[src/rtl/setpoint_stepper.sv]
// -----------------------------------------------------------------------------
// setpoint_stepper
//
// Turns the auto-repeat up/down pulse streams from the button pulse generator
// into a clamped, registered setpoint. Same-direction pulses that arrive close
// together form a run. The first AccelCount pulses of a run step by StepSmall
// and later pulses step by StepLarge. A run ends in three ways: a pause longer
// than MaxGap cycles, a reversal of direction, or a load.
//
// Ports
//   Clock       in   1      system clock, rising edge
//   nReset      in   1      synchronous active-low reset
//   iUp         in   1      up pulse stream (rising edges counted)
//   iDown       in   1      down pulse stream (rising edges counted)
//   iLoad       in   1      synchronous load strobe, beats pulses
//   iLoadValue  in   Width  value to load (clamped into range)
//   oValue      out  Width  current setpoint
//   oChanged    out  1      strobe in the first cycle a new value is shown
//   oAtMin      out  1      oValue == MinValue
//   oAtMax      out  1      oValue == MaxValue
//   oFast       out  1      large-step mode active
// -----------------------------------------------------------------------------
module setpoint_stepper #(
  parameter int ClockPeriod_ns = 20,
  parameter int GapInterval_ns = 300_000_000,
  parameter int Width          = 16,
  parameter int MinValue       = 0,
  parameter int MaxValue       = 1000,
  parameter int InitValue      = 0,
  parameter int StepSmall      = 1,
  parameter int StepLarge      = 10,
  parameter int AccelCount     = 8
) (
  input  logic             Clock,
  input  logic             nReset,
  input  logic             iUp,
  input  logic             iDown,
  input  logic             iLoad,
  input  logic [Width-1:0] iLoadValue,
  output logic [Width-1:0] oValue,
  output logic             oChanged,
  output logic             oAtMin,
  output logic             oAtMax,
  output logic             oFast
);

  localparam int MaxGap = GapInterval_ns / ClockPeriod_ns;
  // The timer only ever holds 0 .. MaxGap-1; it restarts on timeout.
  localparam int GapW   = (MaxGap > 1) ? $clog2(MaxGap) : 1;
  localparam int RunW   = $clog2(AccelCount + 1);

  localparam logic [Width-1:0] MinV   = Width'(MinValue);
  localparam logic [Width-1:0] MaxV   = Width'(MaxValue);
  localparam logic [Width-1:0] InitV  = Width'(InitValue);
  localparam logic [Width-1:0] SmallV = Width'(StepSmall);
  localparam logic [Width-1:0] LargeV = Width'(StepLarge);
  localparam logic [RunW-1:0]  AccV   = RunW'(AccelCount);
  localparam logic [GapW-1:0]  GapEnd = GapW'(MaxGap - 1);

  typedef enum logic [1:0] {
    ST_IDLE = 2'd0,
    ST_SLOW = 2'd1,
    ST_FAST = 2'd2
  } state_t;

  // One extra bit of headroom, so the sum can never wrap past MaxValue.
  function automatic logic [Width-1:0] add_clamp(input logic [Width-1:0] v,
                                                 input logic [Width-1:0] s);
    logic [Width:0] sum;
    sum = {1'b0, v} + {1'b0, s};
    if (sum > {1'b0, MaxV}) return MaxV;
    return sum[Width-1:0];
  endfunction

  // The comparison is against MinValue + step, so v - s never underflows.
  function automatic logic [Width-1:0] sub_clamp(input logic [Width-1:0] v,
                                                 input logic [Width-1:0] s);
    logic [Width:0] lim;
    lim = {1'b0, MinV} + {1'b0, s};
    if ({1'b0, v} < lim) return MinV;
    return v - s;
  endfunction

  function automatic logic [Width-1:0] range_clamp(input logic [Width-1:0] v);
    if (v < MinV) return MinV;
    if (v > MaxV) return MaxV;
    return v;
  endfunction

  state_t           state_q, state_d;
  logic [Width-1:0] value_q, value_d;
  logic             changed_q, changed_d;
  logic [RunW-1:0]  run_q, run_d;
  logic [GapW-1:0]  gap_q, gap_d;
  logic             dir_q, dir_d;      // 1 = up
  logic             up_hist_q, dn_hist_q;

  logic             up_edge, dn_edge, same_run;
  logic [Width-1:0] step;

  // State register (all sequential state).
  always_ff @(posedge Clock) begin
    if (!nReset) begin
      state_q   <= ST_IDLE;
      value_q   <= InitV;
      changed_q <= 1'b0;
      run_q     <= '0;
      gap_q     <= '0;
      dir_q     <= 1'b1;
      // Start high, so an input held through reset release is not an edge.
      up_hist_q <= 1'b1;
      dn_hist_q <= 1'b1;
    end else begin
      state_q   <= state_d;
      value_q   <= value_d;
      changed_q <= changed_d;
      run_q     <= run_d;
      gap_q     <= gap_d;
      dir_q     <= dir_d;
      up_hist_q <= iUp;
      dn_hist_q <= iDown;
    end
  end

  // Next-state logic: load > pulse edges > gap timeout.
  always_comb begin
    up_edge  = iUp & ~up_hist_q;
    dn_edge  = iDown & ~dn_hist_q;
    same_run = (state_q != ST_IDLE) && (dir_q == up_edge);
    // Step size is decided from the state before this pulse is counted.
    step     = (state_q == ST_FAST && same_run) ? LargeV : SmallV;
    value_d  = value_q;
    run_d    = run_q;
    gap_d    = gap_q;
    dir_d    = dir_q;

    if (iLoad) begin
      value_d = range_clamp(iLoadValue);
      run_d   = '0;
      gap_d   = '0;
    end else if (up_edge && dn_edge) begin
      // Conflicting request: no step, just end the run.
      run_d = '0;
      gap_d = '0;
    end else if (up_edge || dn_edge) begin
      value_d = up_edge ? add_clamp(value_q, step) : sub_clamp(value_q, step);
      if (same_run) run_d = (run_q == AccV) ? run_q : run_q + RunW'(1);
      else          run_d = RunW'(1);
      dir_d = up_edge;
      gap_d = '0;
    end else if (state_q != ST_IDLE) begin
      if (gap_q == GapEnd) begin
        run_d = '0;
        gap_d = '0;
      end else begin
        gap_d = gap_q + GapW'(1);
      end
    end

    changed_d = (value_d != value_q);

    if (run_d == '0)       state_d = ST_IDLE;
    else if (run_d == AccV) state_d = ST_FAST;
    else                    state_d = ST_SLOW;
  end

  // Outputs.
  always_comb begin
    oValue   = value_q;
    oChanged = changed_q;
    oFast    = (state_q == ST_FAST);
    oAtMin   = (value_q == MinV);
    oAtMax   = (value_q == MaxV);
  end

endmodule

[config.mk]
export PLATFORM = ihp-sg13g2
export DESIGN_NAME = setpoint_stepper
export DESIGN_NICKNAME = d
export VERILOG_FILES = /design/src/rtl/setpoint_stepper.sv
export SDC_FILE = /design/constraint.sdc
export NUM_CORES = 1
export LEC_CHECK = 0
export BUFFER_PORTS_ARGS = -buffer_cell sg13g2_buf_2
export CAP_MARGIN = 20
export CORE_ASPECT_RATIO = 0.6
export CORE_MARGIN = 22
export CORE_UTILIZATION = 55
export CTS_BUF_LIST = sg13g2_buf_16
export CTS_CLUSTER_SIZE = 6
export DETAILED_ROUTE_END_ITERATION = 7
export GPL_TIMING_DRIVEN = 0
export MAX_ROUTING_LAYER = Metal4
export PLACE_DENSITY_LB_ADDON = 0.3
export SKIP_LAST_GASP = 1
export SYNTH_ARGS = -nofsm -noshare
export SYNTH_HDL_FRONTEND = slang
export SYNTH_SLANG_ARGS = --single-unit
[constraint.sdc]
create_clock -name Clock -period 1.9 [get_ports Clock]
set_input_delay 0.19 -clock Clock [delete_from_list [all_inputs] [get_ports Clock]]
set_output_delay 0.19 -clock Clock [all_outputs]
set_load 0.03 [all_outputs]
==> summary.md, run 1 <==
| Metric | Value |
|---|---|
| Slew Viols, Final | 0 |
| Final Hold Viols | 0 |
| Most frequent cells after synthesis | 69 x sg13g2_nor2_1, 50 x sg13g2_dfrbpq_1, 41 x sg13g2_nand2_1 |
| Worst Path Required | 1.93 ns |
| CTS tree | done |
| Critical Path Sink | oChanged$_SDFF_PN0_ |
| Cell type contributing the most total cell area after synthesis | sg13g2_dfrbpq_1 |
| Slack of the worst reg-to-reg path | -0.16 ns |
| Metal4 Routed Length | 1823 µm |
| Die footprint | 24620 µm² |
| Total net switching power | 586.1 µW |
| I/O pin count | 41 |
| Avg Synthesized Cell Area | 13.60 µm² |
| Count of mapped cells out of synthesis | 506 |
| Post-DP Area | 7717 µm² |
| Category of the critical setup timing path | register to register |
| Number of max-fanout violations in the final report | 0 |
| Post-synthesis cell area | 6884 µm² |
| Top post-synthesis cells by area | sg13g2_dfrbpq_1 36%, sg13g2_nor2_1 7.3%, sg13g2_a21oi_1 5.3% |
| RSZ-0062 raised after global routing | yes |
| Tightest hold margin | 0.2058 ns |
| Routed wire per std cell | 27.29 µm |
| Clock root buffer | sg13g2_buf_16 |
| Crit path setup slack, layout | -0.1571 ns |
| Row count | 22 |
| Via count of the first global-routing pass | 4247 |
| DR iter-0 viols | 542 |
| Worst reg-to-reg path cell count | 14 |
| Maximum number of pins on one net before global-route repair | 9 |
| Antenna-violating nets left | 0 |
| Layout cell share with drive strength beyond 1 | 17.87% |
| Data arrival at the endpoint of the critical path | 2.09 ns |
| Type of element capturing the critical path | register |
| Max-cap check violation count | 0 |
| DRC viols | 0 |
| Post-layout instance area | 8903 µm² |
| Die span in x | 188.4 µm |
| Synthesis-stage register bit count | 50 |
| Kind of start point of the critical path | register |
| Crit Reg-Reg Startpoint | up_hist_q$_SDFF_PN1_ |
| Area growth, synth to finish | 29.34% |
| Clock H-tree levels | 3 |
| Worst setup startpoint | up_hist_q$_SDFF_PN1_ |
| Worst min-delay path class | input pin to register |
| Count of final setup violators | 7 |
| Most numerous cell in the Yosys netlist | sg13g2_nor2_1 |
| Final worst path period share | 108.3% |
| Clock sink count | 50 |
| VDD IR max | 4.259 mV |
| Vias | 4465 |
| Overall power after layout | 2.872 mW |
| Proportion of power drawn by combinational gates | 13.7% |
| Highest fanout seen on the critical path | 7 |
| Initial core utilization | 57.48% |
| First-pass GRT wire length | 28060 µm |
| Height of the chip | 130.7 µm |
| Headroom to the max-slew limit | 85.22% |
| Reg power frac | 50.7% |
| Total gr overflow | 0 |
| Hold buffers post-CTS | 0 |
| Main synth FF type | sg13g2_dfrbpq_1 |
| Number of buffers on the longest clock path | 2 |
| Clock period minus final worst setup slack | 2.057 ns |
| Worst-skew pair later-pin latency | 0.16 ns |
| Final wirelength | 18940 µm |
| Ant diodes | 0 |
| Highest attainable clock frequency | 0.4861 GHz |
| Result of the run | complete, but fails checks |
| Total routed wire length on the Metal2 layer | 8133 µm |
| PwrDens | 322.5 nW/µm² |
| Internal | 2.285 mW |
| PortBufs | 39 |
| Finished Core Util | 74.35% |
| Violated checks | negative setup slack |
| Part of the Yosys area used for sequential elements | 35.59% |
| 1st-pass router iterations | 5 |
| Maximum clock skew at final layout | 0.002905 ns |
| Static power due to leakage | 245.3 nW |
| Final HPWL from detailed placement | 13560 µm |
| Part of the power in the clock network | 35.6% |
| Number of buffers inserted during clock tree synthesis | 9 |
| Final weighted congestion of routability-driven global placement | 0.7307 |
| Distinct cells, synth | 37 |
| CTS clk-pin slew, worst paths | 0.02 ns |
| Antenna violations before repair | 0 |
| Tap Cells | 0 |
| Yosys warnings | 1 |
| Tightest Pin Transition | 0.3705 ns |
| Vias per inst | 6.434 |
| Metal3 Routed Length | 8984 µm |
| Nets@finish | 711 |
| Switching portion of total power | 20.41% |
| Placeable core region | 11980 µm² |
| Proportion of netlist area held by the largest area contributor | 35.59% |
| Destination of the worst register-to-register timing path | oChanged$_SDFF_PN0_ |
| Total Routing Usage GR | 13.63% |
## power by group through the flow
stage                     Combinational, mW  Sequential, mW  Clock (mW)
final                                 0.393            1.46        1.02
after global routing                  0.415            1.46        1.07
after CTS                             0.350            1.46        1.03
after detailed placement              0.315            1.47           0
after global placement                0.298            1.46           0
after floorplan                       0.197            1.48           0
## through the flow
step           cells  TNS [ns]  setup WS (ns)
3_3_place_gp     594    -1.510        -0.3966
2_1_floorplan    555         0       0.002047
3_5_place_dp     611    -4.261        -0.6261
5_1_grt          694   -0.7026        -0.2018
6_report         694   -0.4497        -0.1571
4_1_cts          674  -0.04870       -0.04870
## cells by family after synthesis
logic type                after synthesis  synth area share [%]
muxes                                   6                 1.582
DFF                                    50                 35.59
and+or+nand+nor                       260                 34.00
AOI/OAI and AO/OA                     103                 15.23
buffers and inverters                  55                 6.959
xor gates and xnor gates               31                 6.537
other                                   1                0.1054
## final cells by class
class                           instances  area [µm²]
Clock buffer                            9       408.2
Tie cell                               50       362.9
Inverter                               20       121.6
Multi-Input combinational cell        400        4104
Timing Repair Buffer                  128        1112
Clock inverter                          6       32.66
Sequential cell                        50        2455
Buffer                                 31       306.6
Fill cell                             552        3072
## repair_timing
action | 4_1_cts | 5_1_grt
pin swaps | 25 | 26
setup buffers | 52 | 22
resized for setup | 39 | 22
setup endpoints to repair | 16 | 13
## cell usage in the layout, fill, tap and decap left out, drive strengths merged, types with 6 or more instances in the layout
cell and count:
buf 168, nor2 71, tiehi 50, dfrbpq 50, nand2 42, a21oi 41, o21ai 30, nand3 29
nor3 26, inv 26, and2 20, xnor2 18, nand2b 15, a22oi 14, nor4 14, xor2 13
a221oi 10, a21o 8, nand4 7, mux2 6, and3 6, nor2b 6
## registers in the layout, indices dropped and copies added (netlist names)
signal	flops
dir_q	1
up_hist_q	1
state_q	2
run_q	4
dn_hist_q	1
oChanged	1
gap_q	24
oValue	16
## layer usage
layer	global-route usage, %	vias to the layer above	share of wire, %
Metal5	-	-	0
Metal4	0.6159	0	9.6
Metal3	17.12	373	47
Metal2	22.08	1972	43
Metal1	-	2120	-
## worst min-delay path by stage
stage          depth (start not counted)             startpoint                    end
2_1_floorplan                          1                  iDown   dn_hist_q$_SDFF_PN1_
3_3_place_gp                           2  oValue[15]$_SDFF_PN0_  oValue[15]$_SDFF_PN0_
3_5_place_dp                           2  oValue[15]$_SDFF_PN0_  oValue[15]$_SDFF_PN0_
4_1_cts                                2                    iUp   up_hist_q$_SDFF_PN1_
5_1_grt                                2                    iUp   up_hist_q$_SDFF_PN1_
6_report                               2                    iUp   up_hist_q$_SDFF_PN1_
## critical path, stage by stage, from the launching register on
cell	delay, ns
sg13g2_dfrbpq_1	0.18
sg13g2_nor2b_2	0.11
sg13g2_xnor2_1	0.12
sg13g2_buf_4	0.12
sg13g2_buf_8	0.08
sg13g2_nand3_1	0.12
sg13g2_buf_4	0.13
sg13g2_buf_1	0.08
sg13g2_a21oi_1	0.20
sg13g2_nor3_1	0.10
sg13g2_a221oi_1	0.20
sg13g2_o21ai_1	0.14
sg13g2_xnor2_1	0.11
sg13g2_and4_1	0.17
sg13g2_a21oi_2	0.06
(Power assumes the default switching activity.)
==> run 2, diff against run 1 <==
--- a/config.mk
+++ b/config.mk
@@ -8,13 +8,12 @@
 export BUFFER_PORTS_ARGS = -buffer_cell sg13g2_buf_2
 export CAP_MARGIN = 20
 export CORE_ASPECT_RATIO = 0.6
-export CORE_MARGIN = 22
-export CORE_UTILIZATION = 55
+export CORE_MARGIN = 20
+export CORE_UTILIZATION = 60
 export CTS_BUF_LIST = sg13g2_buf_16
 export CTS_CLUSTER_SIZE = 6
 export DETAILED_ROUTE_END_ITERATION = 7
 export GPL_TIMING_DRIVEN = 0
-export MAX_ROUTING_LAYER = Metal4
 export PLACE_DENSITY_LB_ADDON = 0.3
 export SKIP_LAST_GASP = 1
 export SYNTH_ARGS = -nofsm -noshare
==> constraint.sdc (replaced) <==
create_clock -name Clock -period 2.4 [get_ports Clock]
set_input_delay 0.24 -clock Clock [delete_from_list [all_inputs] [get_ports Clock]]
set_output_delay 0.24 -clock Clock [all_outputs]
set_load 0.03 [all_outputs]
==> summary.md, run 2 (synthesized netlist as in run 1, its figures left out) <==
| Metric | Value |
|---|---|
| Vias | 4114 |
| Row count | 21 |
| Highest fanout seen on the critical path | 8 |
| Pre-CTS worst setup slack | -0.1380 ns |
| Number of buffers on the longest clock path | 2 |
| DR iter-0 viols | 435 |
| I/O pin count | 41 |
| Final HPWL from detailed placement | 12940 µm |
| Worst-skew pair later-pin latency | 0.16 ns |
| Tap Cells | 0 |
| Worst setup startpoint | iUp |
| Total gr overflow | 0 |
| Max-cap check violation count | 0 |
| Data arrival at the endpoint of the critical path | 2.31 ns |
| Area growth, synth to finish | 19.35% |
| Slew Viols, Final | 0 |
| Post-layout instance area | 8216 µm² |
| Maximum number of pins on one net before global-route repair | 9 |
| Clock H-tree levels | 3 |
| Die span in x | 178.3 µm |
| Overall power after layout | 2.225 mW |
| Clock period minus final worst setup slack | 2.273 ns |
| PwrDens | 270.8 nW/µm² |
| Kind of start point of the critical path | input pin |
| Worst reg-to-reg path cell count | 12 |
| Max reg flops | 24 |
| Count of final setup violators | 0 |
| Metal3 Routed Length | 8367 µm |
| RSZ-0062 raised after global routing | no |
| Placeable core region | 10940 µm² |
| 1st-pass router iterations | 4 |
| Tightest Pin Transition | 0.3711 ns |
| Number of max-fanout violations in the final report | 0 |
| Antenna violations before repair | 0 |
| Via count of the first global-routing pass | 3984 |
| Layout cell share with drive strength beyond 1 | 12.54% |
| Post-DP Area | 7717 µm² |
| Maximum clock skew at final layout | 0.004721 ns |
| PortBufs | 39 |
| Final wirelength | 16410 µm |
| Worst min-delay path class | input pin to register |
| Die footprint | 21920 µm² |
| First-pass GRT wire length | 25030 µm |
| Final Hold Viols | 0 |
| Critical Path Sink | oChanged$_SDFF_PN0_ |
| Result of the run | complete, no violations |
| CTS clk-pin slew, worst paths | 0.02 ns |
| Crit path setup slack, layout | 0.1270 ns |
| Number of buffers inserted during clock tree synthesis | 9 |
| Type of element capturing the critical path | register |
| Clock sink count | 50 |
| VDD IR max | 3.366 mV |
| Filler-free cell count of the finished design | 630 |
| Routed wire per std cell | 26.05 µm |
| Slack of the worst reg-to-reg path | 0.13 ns |
| Category of the critical setup timing path | input pin to register |
| Destination of the worst register-to-register timing path | oChanged$_SDFF_PN0_ |
| Initial core utilization | 62.95% |
| Headroom to the max-slew limit | 85.20% |
| Total Routing Usage GR | 9.875% |
| Vias per inst | 6.530 |
| Metal4 Routed Length | 917 µm |
| Static power due to leakage | 218.0 nW |
| Nets@finish | 647 |
| DRC viols | 0 |
| Antenna-violating nets left | 0 |
| Register with the most flip-flops | gap_q |
| Most common library cell in the layout ignoring fill and taps | sg13g2_nor2_1 |
| Clock root buffer | sg13g2_buf_16 |
| Height of the chip | 123.0 µm |
| Highest attainable clock frequency | 0.4400 GHz |
| CTS tree | done |
| Worst Path Required | 2.43 ns |
| Tightest hold margin | 0.2575 ns |
| Ant diodes | 0 |
| Final weighted congestion of routability-driven global placement | 0.5456 |
| Commonest non-fill, non-tap cells in the layout | 69 x sg13g2_nor2_1, 50 x sg13g2_dfrbpq_1, 50 x sg13g2_tiehi |
| Total routed wire length on the Metal2 layer | 6775 µm |
| Crit Reg-Reg Startpoint | oValue[4]$_SDFF_PN0_ |
| Final worst path period share | 94.71% |
| Cell count after placement | 611 |
## run 2: per-stage QoR
step	TNS, ns	utilization (%)
CTS	0	74.68
finish	0	75.13
global route	0	75.13
global placement	0	69.44
detailed placement	-0.4268	70.57
floorplan	0	-
## run 2: cell type report
type | instances | area (µm²)
fill | 494 | 2720
clock buffer | 9 | 408.2
inverter | 20 | 112.5
tie | 50 | 362.9
buffer | 35 | 368.3
multi-input combinational | 400 | 3964
clock inverter | 6 | 32.66
sequential | 50 | 2449
timing repair buffer | 60 | 517.1
## run 2: repair_timing
item | CTS | global route
endpoints found under the setup margin | 3 | 5
cloned | 0 | 0
hold buffers | 0 | 0
hold endpoints to repair | 0 | 0
setup buffers | 1 | 3
resized for setup | 0 | 5
pin swaps | 1 | 2
## run 2: metal layers
layer,share of wire [%],vias to the layer above,global-route usage (%)
Metal3,51,259,18.79
Metal4,5.6,26,0.2839
Metal5,2.1,-,0.5350
Metal2,41,1832,19.85
Metal1,-,1997,-
## run 2: how the worst min path moves through the flow
| stage | from | to | slack (ns) | cells past startpoint |
|---|---|---|---|---|
| 2_1_floorplan | gap_q[4]$_SDFFE_PP0P_ | gap_q[4]$_SDFFE_PP0P_ | 0.30 | 2 |
| 3_3_place_gp | oValue[15]$_SDFF_PN0_ | oValue[15]$_SDFF_PN0_ | 0.29 | 2 |
| 3_5_place_dp | oValue[15]$_SDFF_PN0_ | oValue[15]$_SDFF_PN0_ | 0.30 | 2 |
| 4_1_cts | iDown | dn_hist_q$_SDFF_PN1_ | 0.25 | 2 |
| 5_1_grt | iDown | dn_hist_q$_SDFF_PN1_ | 0.25 | 2 |
| 6_report | iDown | dn_hist_q$_SDFF_PN1_ | 0.26 | 2 |
## run 2: power breakdown
part           internal [mW]  total [mW]  switching, mW
registers               1.14        1.15        0.00939
clock network          0.552       0.812          0.260
logic                 0.0913       0.261          0.170
total                   1.79        2.22          0.439
## run 2: worst max-delay path: stages
cell	delay, ns
sg13g2_buf_2	0.07
sg13g2_nor2b_2	0.12
sg13g2_buf_8	0.09
sg13g2_xnor2_1	0.09
sg13g2_buf_4	0.12
sg13g2_buf_1	0.19
sg13g2_nand3_1	0.15
sg13g2_buf_1	0.19
sg13g2_a21oi_2	0.15
sg13g2_mux2_1	0.20
sg13g2_o21ai_1	0.19
sg13g2_o21ai_1	0.08
sg13g2_nor4_1	0.16
sg13g2_and4_1	0.19
sg13g2_a21oi_1	0.08
==> run 3, diff against run 2 <==
--- a/config.mk
+++ b/config.mk
@@ -10,11 +10,11 @@
 export CORE_ASPECT_RATIO = 0.6
 export CORE_MARGIN = 20
 export CORE_UTILIZATION = 60
-export CTS_BUF_LIST = sg13g2_buf_16
+export CTS_BUF_LIST = sg13g2_buf_2 sg13g2_buf_4 sg13g2_buf_8
 export CTS_CLUSTER_SIZE = 6
 export DETAILED_ROUTE_END_ITERATION = 7
 export GPL_TIMING_DRIVEN = 0
-export PLACE_DENSITY_LB_ADDON = 0.3
+export PLACE_DENSITY = 0.93
 export SKIP_LAST_GASP = 1
 export SYNTH_ARGS = -nofsm -noshare
 export SYNTH_HDL_FRONTEND = slang
==> summary.md, run 3 (synthesized netlist as in run 1, its figures left out) <==
| Metric | Value |
|---|---|
| Count of final setup violators | 0 |
| Highest attainable clock frequency | 0.4332 GHz |
| Slowest cell on the critical path | sg13g2_buf_1 |
| Tightest hold margin | 0.1775 ns |
| Row count | 21 |
| Clock root buffer | sg13g2_buf_4 |
| Max reg flops | 24 |
| Worst-skew pair later-pin latency | 0.23 ns |
| Fill cell instance count of the final layout | 526 |
| CTS tree | done |
| Final worst path period share | 96.19% |
| Data arrival at the endpoint of the critical path | 2.41 ns |
| Kind of start point of the critical path | register |
| Die footprint | 21920 µm² |
| Via count of the first global-routing pass | 4026 |
| Worst min-delay path class | input pin to register |
| Final HPWL from detailed placement | 13820 µm |
| Worst Path Required | 2.51 ns |
| Most common library cell in the layout ignoring fill and taps | sg13g2_nor2_1 |
| Metal3 Routed Length | 8334 µm |
| Crit Reg-Reg Startpoint | dn_hist_q$_SDFF_PN1_ |
| Setup TNS | 0 ns |
| Die span in x | 178.3 µm |
| I/O pin count | 41 |
| Result of the run | complete, no violations |
| Headroom to the max-slew limit | 87.00% |
| Tap Cells | 0 |
| Destination of the worst register-to-register timing path | oChanged$_SDFF_PN0_ |
| Routed wire per std cell | 26.69 µm |
| Biggest cell delay along the critical path | 0.22 ns |
| RSZ-0062 raised after global routing | no |
| Slack of the worst reg-to-reg path | 0.09 ns |
| Register with the most flip-flops | gap_q |
| Maximum number of pins on one net before global-route repair | 9 |
| Total routed wire length on the Metal2 layer | 7202 µm |
| Cells traversed along the worst timing path | nor2b_1 -> buf_2 -> buf_1 -> xnor2_1 -> buf_1 -> and2_1 -> buf_2 -> or3_1 -> nor3_1 -> nor4_1 -> nand4_1 -> nor4_1 -> and4_1 -> a21oi_1 |
| Category of the critical setup timing path | register to register |
| Metal4 Routed Length | 1090 µm |
| Max-cap check violation count | 0 |
| Ant diodes | 0 |
| 1st-pass router iterations | 5 |
| Antenna violations before repair | 0 |
| Final wirelength | 16890 µm |
| Area growth, synth to finish | 15.68% |
| Clock period minus final worst setup slack | 2.308 ns |
| Number of buffers inserted during clock tree synthesis | 9 |
| Layout cell share with drive strength beyond 1 | 12.64% |
| Number of max-fanout violations in the final report | 0 |
| Vias | 4174 |
| Critical Path Sink | oChanged$_SDFF_PN0_ |
| DR iter-0 viols | 423 |
| Clock H-tree levels | 3 |
| Hold Crit Start | iUp |
| Number of buffers on the longest clock path | 2 |
| Worst setup startpoint | dn_hist_q$_SDFF_PN1_ |
| Commonest non-fill, non-tap cells in the layout | 69 x sg13g2_nor2_1, 50 x sg13g2_dfrbpq_1, 50 x sg13g2_tiehi |
| CTS clk-pin slew, worst paths | 0.06 ns |
| Hold buffers post-CTS | 0 |
| Worst reg-to-reg path cell count | 14 |
| Maximum clock skew at final layout | 0.008859 ns |
| Height of the chip | 123.0 µm |
| DRC viols | 0 |
| Total gr overflow | 0 |
| Type of element capturing the critical path | register |
| Nets@finish | 650 |
| PortBufs | 39 |
| Vias per inst | 6.594 |
| Final Hold Viols | 0 |
| First-pass GRT wire length | 26160 µm |
| Static power due to leakage | 223.3 nW |
| PwrDens | 219.5 nW/µm² |
| Antenna-violating nets left | 0 |
| Placeable core region | 10940 µm² |
| Total Routing Usage GR | 10.27% |
| Highest fanout seen on the critical path | 8 |
| Clock sink count | 50 |
| Slew Viols, Final | 0 |
| Final weighted congestion of routability-driven global placement | 0.5832 |
| VDD IR max | 4.530 mV |
| Initial core utilization | 62.95% |
| Tightest Pin Transition | 0.3260 ns |
==> run 3: report_power, final <==
group	switching, mW	internal [mW]
Sequential	0.00922	1.13
Clock	0.192	0.146
Combinational	0.173	0.0929
==> run 3: critical path, delay by kind of cell (launching register included) <==
kind	cells	cell delay, ns
AOI/OAI and AO/OA	1	0.08
xor gates and xnor gates	1	0.20
buffers and inverters	4	0.66
DFF	1	0.18
and+or+nand+nor	8	1.03
==> run 3: layout make-up <==
cell class	count	area (µm²)	share of cell area, %
Sequential cell	50	2449	30.76
Tie cell	50	362.9	4.557
Clock buffer	9	130.6	1.640
Multi-Input combinational cell	400	3959	49.72
Timing Repair Buffer	63	547.9	6.881
Buffer	35	368.3	4.625
Clock inverter	6	32.66	0.4101
Inverter	20	112.5	1.413
==> run 3: layer usage <==
layer | vias to the layer above | GRT usage (%) | part of all wire (%)
Metal1 | 1996 | - | -
Metal2 | 1840 | 21.86 | 43
Metal3 | 298 | 19.09 | 49
Metal4 | 40 | 0.2434 | 6.5
Metal5 | - | 0.08106 | 1.6
==> run 3: worst min path at each step <==
stage / end / cells after the start
3_3_place_gp: oValue[15]$_SDFF_PN0_ / 2
3_5_place_dp: oValue[15]$_SDFF_PN0_ / 2
2_1_floorplan: gap_q[4]$_SDFFE_PP0P_ / 2
5_1_grt: up_hist_q$_SDFF_PN1_ / 2
6_report: up_hist_q$_SDFF_PN1_ / 2
4_1_cts: up_hist_q$_SDFF_PN1_ / 2
==> run 3: repair_timing <==
item | CTS | global route
gates cloned | 0 | 0
gates resized for setup | 1 | 3
setup buffers | 3 | 4
pin swaps | 2 | 3
endpoints found under the setup margin | 4 | 4
==> run 3: stage by stage <==
| stage | std cells | power, mW | instance area, µm² | worst slack (ns) | utilization, % |
|---|---|---|---|---|---|
| 2_1_floorplan | 555 | 1.325 | 7239 | 0.5020 | - |
| 3_3_place_gp | 594 | 1.391 | 7593 | 0.1015 | 69.44 |
| 3_5_place_dp | 611 | 1.408 | 7717 | -0.1335 | 70.57 |
| 4_1_cts | 629 | 1.741 | 7909 | 0.06984 | 72.32 |
| 5_1_grt | 633 | 1.800 | 7963 | 0.002280 | 72.82 |
| 6_report | 633 | 1.748 | 7963 | 0.09151 | 72.82 |
